$ cat src/rtl/hit_event_logger.sv
// hit_event_logger: timestamps single-cycle hit pulses into a small FIFO,
// keeps a saturating hit counter and a sticky overflow flag.
//
// Handshake: the head entry is offered with ev_valid=1 and ev_ts; it is
// consumed on every rising clk edge where ev_valid=1 and ev_ready=1. While
// ev_valid=1 and ev_ready=0, ev_valid and ev_ts hold their values.
//
// All outputs come straight from registers. ev_ts is a registered copy of
// the next head entry. When the FIFO is empty, or is drained to empty in the
// same cycle as a push, that next head is the pushed value, so it bypasses
// the storage array.
module hit_event_logger #(
    parameter int TSW   = 16,
    parameter int DEPTH = 4,
    parameter int CNTW  = 8
) (
    input  logic                     clk,
    input  logic                     rst_n,
    input  logic                     hit,
    input  logic                     clr,
    output logic                     ev_valid,
    input  logic                     ev_ready,
    output logic [TSW-1:0]           ev_ts,
    output logic [CNTW-1:0]          hit_cnt,
    output logic                     ovf,
    output logic [$clog2(DEPTH):0]   level
);

    localparam int AW = $clog2(DEPTH);
    localparam int LW = AW + 1;

    localparam logic [LW-1:0]   LEVEL_FULL = LW'(DEPTH);
    localparam logic [CNTW-1:0] CNT_MAX    = {CNTW{1'b1}};

    logic [TSW-1:0] ts;
    logic [AW-1:0]  wr_ptr;
    logic [AW-1:0]  rd_ptr;
    logic [TSW-1:0] mem [DEPTH];

    // Low for the first edge after reset, so that a hit on that edge is ignored.
    logic armed;

    logic            pop;
    logic            full;
    logic            hit_acc;
    logic            push;
    logic            drop;
    logic [LW-1:0]   level_nxt;
    logic [AW-1:0]   rd_ptr_nxt;
    logic [AW-1:0]   wr_ptr_nxt;
    logic [TSW-1:0]  head_nxt;
    logic [CNTW-1:0] cnt_nxt;
    logic            ovf_nxt;

    // Decide push/pop/drop for this cycle and form the next values of the
    // registered outputs.
    always_comb begin
        pop        = 1'b0;
        full       = 1'b0;
        hit_acc    = 1'b0;
        push       = 1'b0;
        drop       = 1'b0;
        level_nxt  = level;
        rd_ptr_nxt = rd_ptr;
        wr_ptr_nxt = wr_ptr;
        head_nxt   = '0;
        cnt_nxt    = hit_cnt;
        ovf_nxt    = ovf;

        pop     = ev_valid & ev_ready;
        full    = (level == LEVEL_FULL);
        hit_acc = hit & armed;
        // A full FIFO still accepts a push if the head leaves in the same cycle.
        push    = hit_acc & (~full | pop);
        drop    = hit_acc & full & ~pop;

        level_nxt  = level + {{AW{1'b0}}, push} - {{AW{1'b0}}, pop};
        rd_ptr_nxt = pop  ? rd_ptr + AW'(1) : rd_ptr;
        wr_ptr_nxt = push ? wr_ptr + AW'(1) : wr_ptr;

        // The slot under the next read pointer is being written only when
        // the FIFO ends up holding just the new entry.
        if (push && (wr_ptr == rd_ptr_nxt)) begin
            head_nxt = ts;
        end else begin
            head_nxt = mem[rd_ptr_nxt];
        end

        // Clear restarts the count, and this cycle's hit still counts.
        if (clr) begin
            cnt_nxt = hit_acc ? CNTW'(1) : '0;
        end else if (hit_acc && (hit_cnt != CNT_MAX)) begin
            cnt_nxt = hit_cnt + CNTW'(1);
        end

        // A drop wins over a clear in the same cycle.
        if (drop) begin
            ovf_nxt = 1'b1;
        end else if (clr) begin
            ovf_nxt = 1'b0;
        end
    end

    // Timestamp, pointers, occupancy, flags and registered head output.
    always_ff @(posedge clk or negedge rst_n) begin
        if (!rst_n) begin
            ts       <= '0;
            armed    <= 1'b0;
            wr_ptr   <= '0;
            rd_ptr   <= '0;
            level    <= '0;
            ev_valid <= 1'b0;
            ev_ts    <= '0;
            hit_cnt  <= '0;
            ovf      <= 1'b0;
        end else begin
            ts       <= ts + TSW'(1);
            armed    <= 1'b1;
            wr_ptr   <= wr_ptr_nxt;
            rd_ptr   <= rd_ptr_nxt;
            level    <= level_nxt;
            ev_valid <= (level_nxt != '0);
            ev_ts    <= head_nxt;
            hit_cnt  <= cnt_nxt;
            ovf      <= ovf_nxt;
        end
    end

    // Event storage. Contents are only meaningful between the pointers, so
    // the array is not reset.
    always_ff @(posedge clk) begin
        if (push) begin
            mem[wr_ptr] <= ts;
        end
    end

endmodule

$ cat config.mk
export PLATFORM = asap7
export DESIGN_NAME = hit_event_logger
export DESIGN_NICKNAME = d
export VERILOG_FILES = /design/src/rtl/hit_event_logger.sv
export SDC_FILE = /design/constraint.sdc
export NUM_CORES = 1
export LEC_CHECK = 0
export BUFFER_PORTS_ARGS = -buffer_cell BUFx3_ASAP7_75t_R
export CAP_MARGIN = 20
export CORE_MARGIN = 1
export CORE_UTILIZATION = 50
export CORNER = TC
export CTS_BUF_LIST = BUFx2_ASAP7_75t_R BUFx4_ASAP7_75t_R BUFx8_ASAP7_75t_R
export DETAILED_ROUTE_END_ITERATION = 8
export GPL_ROUTABILITY_DRIVEN = 0
export GPL_TIMING_DRIVEN = 0
export PLACE_DENSITY = 0.72
export RECOVER_POWER = 100
export SLEW_MARGIN = 15
export SYNTH_ARGS = -nofsm -noshare
export SYNTH_HDL_FRONTEND = slang
export SYNTH_SLANG_ARGS = --single-unit
$ cat constraint.sdc
# times in ps, capacitances in fF
create_clock -name clk -period 350 [get_ports clk]
set_clock_uncertainty 10 [all_clocks]
set_input_delay 70 -clock clk [delete_from_list [all_inputs] [get_ports clk]]
set_output_delay 70 -clock clk [all_outputs]
set_load 2 [all_outputs]
==> summary by stage, run 1 <==
Global route
The global routing M3 resource utilization is 15.7%. The routing layer with the top usage in global route is M2. The global-route congestion overflow total is 0.

The overall track demand over capacity in global routing is 8.21%. The first global-routing pass estimated roughly 2200 um of wire. Global routing consumed, on the M2 layer, between 10% and 20% of the routing resources. The maximum number of pins on one net before global-route repair is just over 50. The via count of the first global-routing pass is approximately 4500. The global-route track usage on M4 is 2.01%.

Final layout
The final-layout fill cell count is 758. The library cell used most frequently in the layout, excluding fill and tap cells, is INVx1_ASAP7_75t_R. Compared with the post-synthesis result, the final layout area differs by 16.6%. The top cell types in the final layout, fill and taps aside, are INVx1_ASAP7_75t_R (67), DFFHQNx1_ASAP7_75t_R (64), NAND2x1_ASAP7_75t_R (53). The fraction of final layout cells sized beyond drive strength 1 is 39.7%. The final standard cell utilization of the core is 59.2%. The count of inserted antenna diode cells is 0.

For this run, the post-layout net count is about 640.

Die
The number of top-level design ports is 34. The floorplan has 45 rows. The floorplan step set the die height to approximately 14 um. In this run the standard cell core region covers roughly 150 um2. The die is ~14 um wide. The initial utilization of the core area, before any placement, comes to about half. The area of the die is approximately 200 um2.

Drt
Wire segments on M4 add up to between 90 and 100 um in the final route. The M2 layer wirelength in the final routing is between 500 and 600 um. The routed wire length is around 1300 um. The routed layout has about 4800 vias.

The violation count after the first detailed-route iteration is 73. The remaining routing DRC violations is 0. In the routed layout, each cell is associated on average with a via count of 6.47.

The amount of wire on M3 after detailed routing is between 600 and 700 um. The iteration count of the initial detailed-routing pass is 4. In this run the remaining antenna-violating nets after routing total 0. After detailed routing, the average wire length per cell comes to between 1.5 and 2 um.

Timing
Setup repair after global routing could not meet its margin everywhere. The post-route fraction of the period consumed by the critical path is 100%. The highest attainable clock frequency is approximately 2800 MHz.

In this run the tightest slew margin relative to its limit is 27.5%. The hold violation count in the final report came to 0. The hold slack is approximately 8 ps. The post-route setup TNS is -1.26 ps. Across all setup checks in the final design, the least slack found is -1.26 ps. For the pin with the worst max-slew slack, the measured transition is ~230 ps.

The final critical path time including I/O delays and setup is about 350 ps. The count of final setup violators is 1. The total count of max-transition violations in the final report is 0.

Clock network
After clock tree synthesis, the clock-pin slew on the worst setup and hold paths is 14 ps. The number of CTS-inserted buffers is 17. The root buffer selected by CTS is BUFx4_ASAP7_75t_R. The number of clock sinks is 114.

The longest clock path from root to sink contains 2 buffers. The H-tree generated during clock tree synthesis spans 4 levels. The insertion delay to the later sink of the worst-skew pair is a little under 80 ps.

The CTS tree is built.

Placed design
The number of buffers inserted by port buffering is 33. The HPWL after detailed placement is 928 um. OpenSTA, run right after detailed placement, puts the worst setup slack at -62.2 ps.

Worst setup path
The required time of the critical path is between 300 and 400 ps. The worst setup path is captured at a register. In this run the register-to-register setup slack is -1 ps. The worst setup path category is register to register. Of all nets on the critical path, the largest fanout is 4. The kind of start point of the critical path is a register. The data arrival time of the worst path is approximately 400 ps.

Pwr
For this design the static power due to leakage is between 70 and 80 nW. VDD sags by at most roughly 4.2 mV. In this run the power density over the cells is about 20000 nW/um2.

Synth
The post-synth design cell area is roughly 76 um2. The post-synthesis sequential area ratio is 49.7%. The average instance area after synthesis is approximately 0.14 um2.

The number of distinct library cells after synthesis is 27. After technology mapping, the gate count stands at 524. The total number of yosys warnings is 1. Counting flops and latches in the post-synthesis netlist gives around 110.

Status
The checks that failed: setup timing. The run finished, with violations left.

Hold path
The path class of the tightest hold or removal check is input pin to register.

Job
The tool flagged a number of max-cap violations equal to 0.
-- critical path: stages, from the launching register on --
cell and delay [ps]:
DFFASRHQNx1_ASAP7_75t_R 72, OR4x1_ASAP7_75t_R 46, OR3x1_ASAP7_75t_R 36, OR3x2_ASAP7_75t_R 41, OR4x1_ASAP7_75t_R 45, OR5x1_ASAP7_75t_R 48, XOR2x2_ASAP7_75t_R 35
-- stage by stage --
stage	cells	instance area, um2	total power, mW
5_1_grt	735	88.2	1.82
3_3_place_gp	697	83.4	1.41
6_report	735	88.2	1.76
3_5_place_dp	697	83.4	1.42
4_1_cts	738	88.7	1.77
2_1_floorplan	574	77.9	1.29
-- per-layer routing --
metal	share of wire, %	up-vias
M1	-	1871
M2	41	2626
M3	49	215
M4	7.5	45
M5	2.8	0
M6	0	0
M7	0	-
-- cell usage after synthesis --
cell type                count  area [um2]
NAND2x1_ASAP7_75t_R         53        4.64
INVx1_ASAP7_75t_R           68        2.97
DFFHQNx1_ASAP7_75t_R        64        18.7
OR5x1_ASAP7_75t_R            1       0.117
AOI211x1_ASAP7_75t_R         1       0.175
AO32x1_ASAP7_75t_R           1       0.117
BUFx3_ASAP7_75t_R            3       0.262
AO222x2_ASAP7_75t_R         16        2.80
OA211x2_ASAP7_75t_R          1       0.117
OAI21x1_ASAP7_75t_R         25        2.92
DFFASRHQNx1_ASAP7_75t_R     50        19.0
OR2x2_ASAP7_75t_R           18        1.57
TIEHIx1_ASAP7_75t_R          1      0.0437
AO221x1_ASAP7_75t_R          1       0.146
OR3x1_ASAP7_75t_R           14        1.22
AO22x1_ASAP7_75t_R           2       0.262
XNOR2x2_ASAP7_75t_R          7        1.12
XOR2x2_ASAP7_75t_R          11        1.76
AO21x1_ASAP7_75t_R           4       0.350
BUFx2_ASAP7_75t_R           34        2.48
NOR2x1_ASAP7_75t_R           3       0.262
AOI21x1_ASAP7_75t_R         34        3.97
OA21x2_ASAP7_75t_R          50        5.10
FAx1_ASAP7_75t_R             1       0.204
AND2x2_ASAP7_75t_R          43        3.76
OR4x1_ASAP7_75t_R            5       0.510
AND3x1_ASAP7_75t_R          13        1.14
-- area by class of cell --
cell class / count / area [um2] / area share [%]
Sequential cell: 114 / 37.6 / 42.7
Multi-Input combinational cell: 304 / 32.3 / 36.6
Clock buffer: 26 / 3.89 / 4.41
Timing Repair Buffer: 43 / 3.73 / 4.23
Inverter: 68 / 2.99 / 3.39
Tap cell: 90 / 2.62 / 2.98
Buffer: 33 / 2.41 / 2.73
Tie cell: 51 / 2.23 / 2.53
Clock inverter: 6 / 0.408 / 0.463
-- flip-flops by register name, summed over array words and instances (netlist names) --
register / cells
mem: 64
ev_ts: 16
ts: 16
hit_cnt: 8
level: 3
rd_ptr: 2
wr_ptr: 2
armed: 1
ev_valid: 1
ovf: 1
-- final timing paths --
path	start	end	depth (start not counted)
worst max register to register	ts[0]	ts[15]	6
max in group asynchronous	rst_n	ts[6]	1
worst min-delay path	clr	hit_cnt[7]	3
worst min register to register	mem[3][8]	mem[3][8]	1
worst max-delay path	ts[0]	ts[15]	6
min in group asynchronous	rst_n	ts[14]	1
-- power breakdown --
| group | switching [mW] | leakage (nW) | internal, mW | total [mW] |
|---|---|---|---|---|
| Combinational | 0.319 | 43.3 | 0.373 | 0.692 |
| Sequential | 0.0845 | 22.9 | 0.632 | 0.716 |
| Clock | 0.143 | 5.53 | 0.211 | 0.355 |
-- logic make-up after synthesis --
logic type | Yosys count | synth area share [%]
buffers and inverters | 105 | 7.56
flip-flops | 114 | 49.7
XOR/XNOR | 18 | 3.82
AO/OA/AOI/OAI | 135 | 21.1
adder cells (fa/ha/maj) | 1 | 0.270
other | 1 | 0.0578
AND/OR/NAND/NOR | 150 | 17.5
-- repair_timing --
item	in CTS	in global routing
pin swaps	5	5
setup endpoints to repair	6	12
hold endpoints to repair	1	0
setup buffers	8	1
gates resized for setup	5	1
cloned	0	0
hold buffers	1	0
Power figures use the tool's default switching activity.
==> run 2: changes to the inputs <==
- CTS_CLUSTER_DIAMETER: unset -> 15
- SETUP_SLACK_MARGIN: unset -> 2.0
==> summary by stage, run 2 (synthesized netlist as in run 1, its figures left out) <==
Status
Run status: finished, violations left (unchanged). Violated checks: setup timing (unchanged).

Clock network
The maximum buffer depth of the clock tree is 2 (unchanged). The CTS tree was built (unchanged). The number of CTS-inserted buffers is 17 (unchanged). The insertion delay to the later sink of the worst-skew pair is 77 ps (was 78 ps). The count of H-tree levels built during CTS was 4 (unchanged). The register clock-pin slew on the reported worst setup and hold paths is 14 ps (about the same). The number of clock sinks is 114 (unchanged). The root buffer selected by CTS is BUFx4_ASAP7_75t_R (unchanged).

Global route
The first-pass GRT wire length is 2150 um (unchanged). The maximum number of pins on one net before global-route repair came to 51 (unchanged). The overall track demand over capacity in global routing is 8.21% (unchanged). The via count of the first global-routing pass came to 4540 (unchanged). The global-route congestion overflow total is 0 (unchanged).

Timing
The final critical path time including I/O delays and setup is 360 ps (was 351 ps). The total count of max-transition violations in the final report came to 0 (unchanged). The post-route fraction of the period consumed by the critical path came to 103% (was 100%). The hold violation count in the final report was 0 (unchanged).

The post-route setup TNS is -21.5 ps (was -1.26 ps). The count of final setup violators is 3 (was 1). The setup slack of the critical path after layout was -10.2 ps (was -1.26 ps). The actual slew at the worst max-slew pin is 236 ps (was 232 ps). The highest attainable clock frequency was 2780 MHz (was 2850 MHz). Setup repair after global routing missed its margin: yes (unchanged). The headroom to the max-slew limit is 26.3% (was 27.5%).

Worst setup path
The top cell family by delay on the critical path is simple AND/OR/NAND/NOR gates (unchanged). The critical-path cell with the highest stage delay is DFFASRHQNx1_ASAP7_75t_R (unchanged). The data arrival time of the worst path was 409 ps (was 400 ps).

The capturing element type of the critical path is a register (unchanged). The kind of start point of the critical path is a register (unchanged). The maximum fanout encountered on the critical timing path came to 4 (unchanged). The cell with the most instances on the worst path is OR4x1_ASAP7_75t_R (unchanged). The required time of the critical path is 399 ps (about the same). The number of buffers and inverters on the critical path is 1 (was 0). The worst setup path category is register to register (unchanged). Series of cell instances along the critical path: BUFx6f > OR4x1 > OR3x1 > OR3x2 > OR4x1 > OR5x1 > XOR2x2 (was OR4x1 > OR3x1 > OR3x2 > OR4x1 > OR5x1 > XOR2x2). The critical path's largest stage delay is 64 ps (was 72 ps).

Final layout
The area growth from synthesis to final layout is 17.3% (was 16.6%). The leading cell type in the layout, fill and taps excluded was INVx1_ASAP7_75t_R (unchanged). The most flop-heavy register is mem (unchanged). Commonest cells after routing, fill and taps aside: INVx1_ASAP7_75t_R (67), DFFHQNx1_ASAP7_75t_R (64), NAND2x1_ASAP7_75t_R (53) (unchanged). The final non-filler cell area is 88.8 um2 (was 88.2 um2).

The final-layout fill cell count came to 760 (was 758). The flip-flop count of the largest register after layout came to 64 (unchanged). The count of inserted antenna diode cells is 0 (unchanged). The number of cells in the finished layout apart from fillers is 739 (was 735).

The final-stage net count is 642 (was 638). The fraction of final layout cells sized beyond drive strength 1 is 40.1% (was 39.7%). Registers with the most flip-flops: mem: 64 flops, ev_ts: 16 flops, ts: 16 flops (unchanged).

Die
The effective utilization at floorplan is 50.8% (unchanged). The area of the die is 204 um2 (unchanged). The floorplan die width is 14.3 um (unchanged). The chip height is 14.3 um (unchanged). The standard-cell row count is 45 (unchanged).

The number of top-level design ports is 34 (unchanged). The core region area is 149 um2 (unchanged).

Drt
The remaining routing DRC violations is 0 (unchanged). The iteration count of the initial detailed-routing pass is 4 (unchanged). The wire length on M4 came to 86 um (was 98 um). The M2 layer wirelength in the final routing is 552 um (was 535 um). The routed wire length per instance came to 1.78 um (about the same). The routed wire length is 1310 um (about the same).

The violation count after the first detailed-route iteration came to 68 (was 73). The total via count in the routed design is 4749 (was 4757). The amount of wire on M3 after detailed routing came to 639 um (unchanged). The post-route antenna net violation count came to 0 (unchanged). The via density per instance was 6.43 (was 6.47).

Placed design
The total placed instance area is 83.4 um2 (unchanged). The HPWL after detailed placement is 928 um (unchanged). The number of buffers inserted by port buffering is 33 (unchanged).

The instance count after placement with tap cells included was 697 (unchanged).

Pwr
The power per cell area was 19900 nW/um2 (was 20000 nW/um2). The leakage power came to 73.4 nW (was 71.8 nW). The worst voltage drop across the vdd grid is 4.17 mV (about the same).

Hold path
The type of the most critical hold path is input pin to register (unchanged).

Job
The max-cap check violation count came to 0 (unchanged).
-- run 2: timing repair --
action | in CTS | in global routing
gates cloned | 0 | 0
setup buffers | 8 | 1
hold buffers | 1 | 0
pin swaps | 5 | 1
setup endpoints to repair | 6 | 15
hold endpoints to repair | 1 | 0
gates resized for setup | 5 | 1
-- run 2: worst register-to-register path: stages, from the launching register on --
cell                     delay, ps
DFFASRHQNx1_ASAP7_75t_R         64
BUFx6f_ASAP7_75t_R              25
OR4x1_ASAP7_75t_R               39
OR3x1_ASAP7_75t_R               38
OR3x2_ASAP7_75t_R               43
OR4x1_ASAP7_75t_R               46
OR5x1_ASAP7_75t_R               44
XOR2x2_ASAP7_75t_R              35
-- run 2: per-layer routing --
| layer | vias up | GRT usage, % | part of all wire, % |
|---|---|---|---|
| M1 | 1879 | - | - |
| M2 | 2626 | 19.4 | 42 |
| M3 | 201 | 15.7 | 49 |
| M4 | 43 | 2.01 | 6.5 |
| M7 | - | 0 | 0 |
| M5 | 0 | 3.13 | 2.7 |
| M6 | 0 | 0 | 0 |
-- run 2: power by group --
group	internal [mW]	switching (mW)	total, mW
Combinational	0.373	0.319	0.693
Clock	0.211	0.143	0.355
Sequential	0.632	0.0845	0.716
Total	1.22	0.547	1.76
-- run 2: path summary, 6_finish.rpt --
check / start / end / slack [ps] / cells after the start
worst min-delay path: clr / hit_cnt[7] / 8 / 3
worst max-delay path: ts[0] / ts[15] / -10 / 7
min in group asynchronous: rst_n / ts[14] / 25 / 1
worst min register to register: mem[3][8] / mem[3][8] / 42 / 1
max in group asynchronous: rst_n / ts[6] / 248 / 1
worst max register to register: ts[0] / ts[15] / -10 / 7
-- run 2: area by class of cell --
cell class | count | area (um2) | area share (%)
tap | 90 | 2.62 | 2.96
tie | 51 | 2.23 | 2.51
buffer | 37 | 2.99 | 3.37
sequential | 114 | 37.6 | 42.4
clock buffer | 26 | 3.89 | 4.39
multi-input combinational | 304 | 32.3 | 36.4
clock inverter | 6 | 0.408 | 0.460
timing repair buffer | 43 | 3.73 | 4.20
inverter | 68 | 2.99 | 3.37
-- run 2: through the flow --
stage / utilization, % / hold WS, ps / total power, mW / setup WS, ps
detailed placement: 56.0 / 39.4 / 1.42 / -62.2
CTS: 59.5 / 4.88 / 1.77 / -13.5
global route: 59.6 / 3.02 / 1.82 / -15.5
finish: 59.6 / 8.46 / 1.76 / -10.2
global placement: 56.0 / 39.1 / 1.41 / -57.5
floorplan: - / 37.9 / 1.29 / -28.4
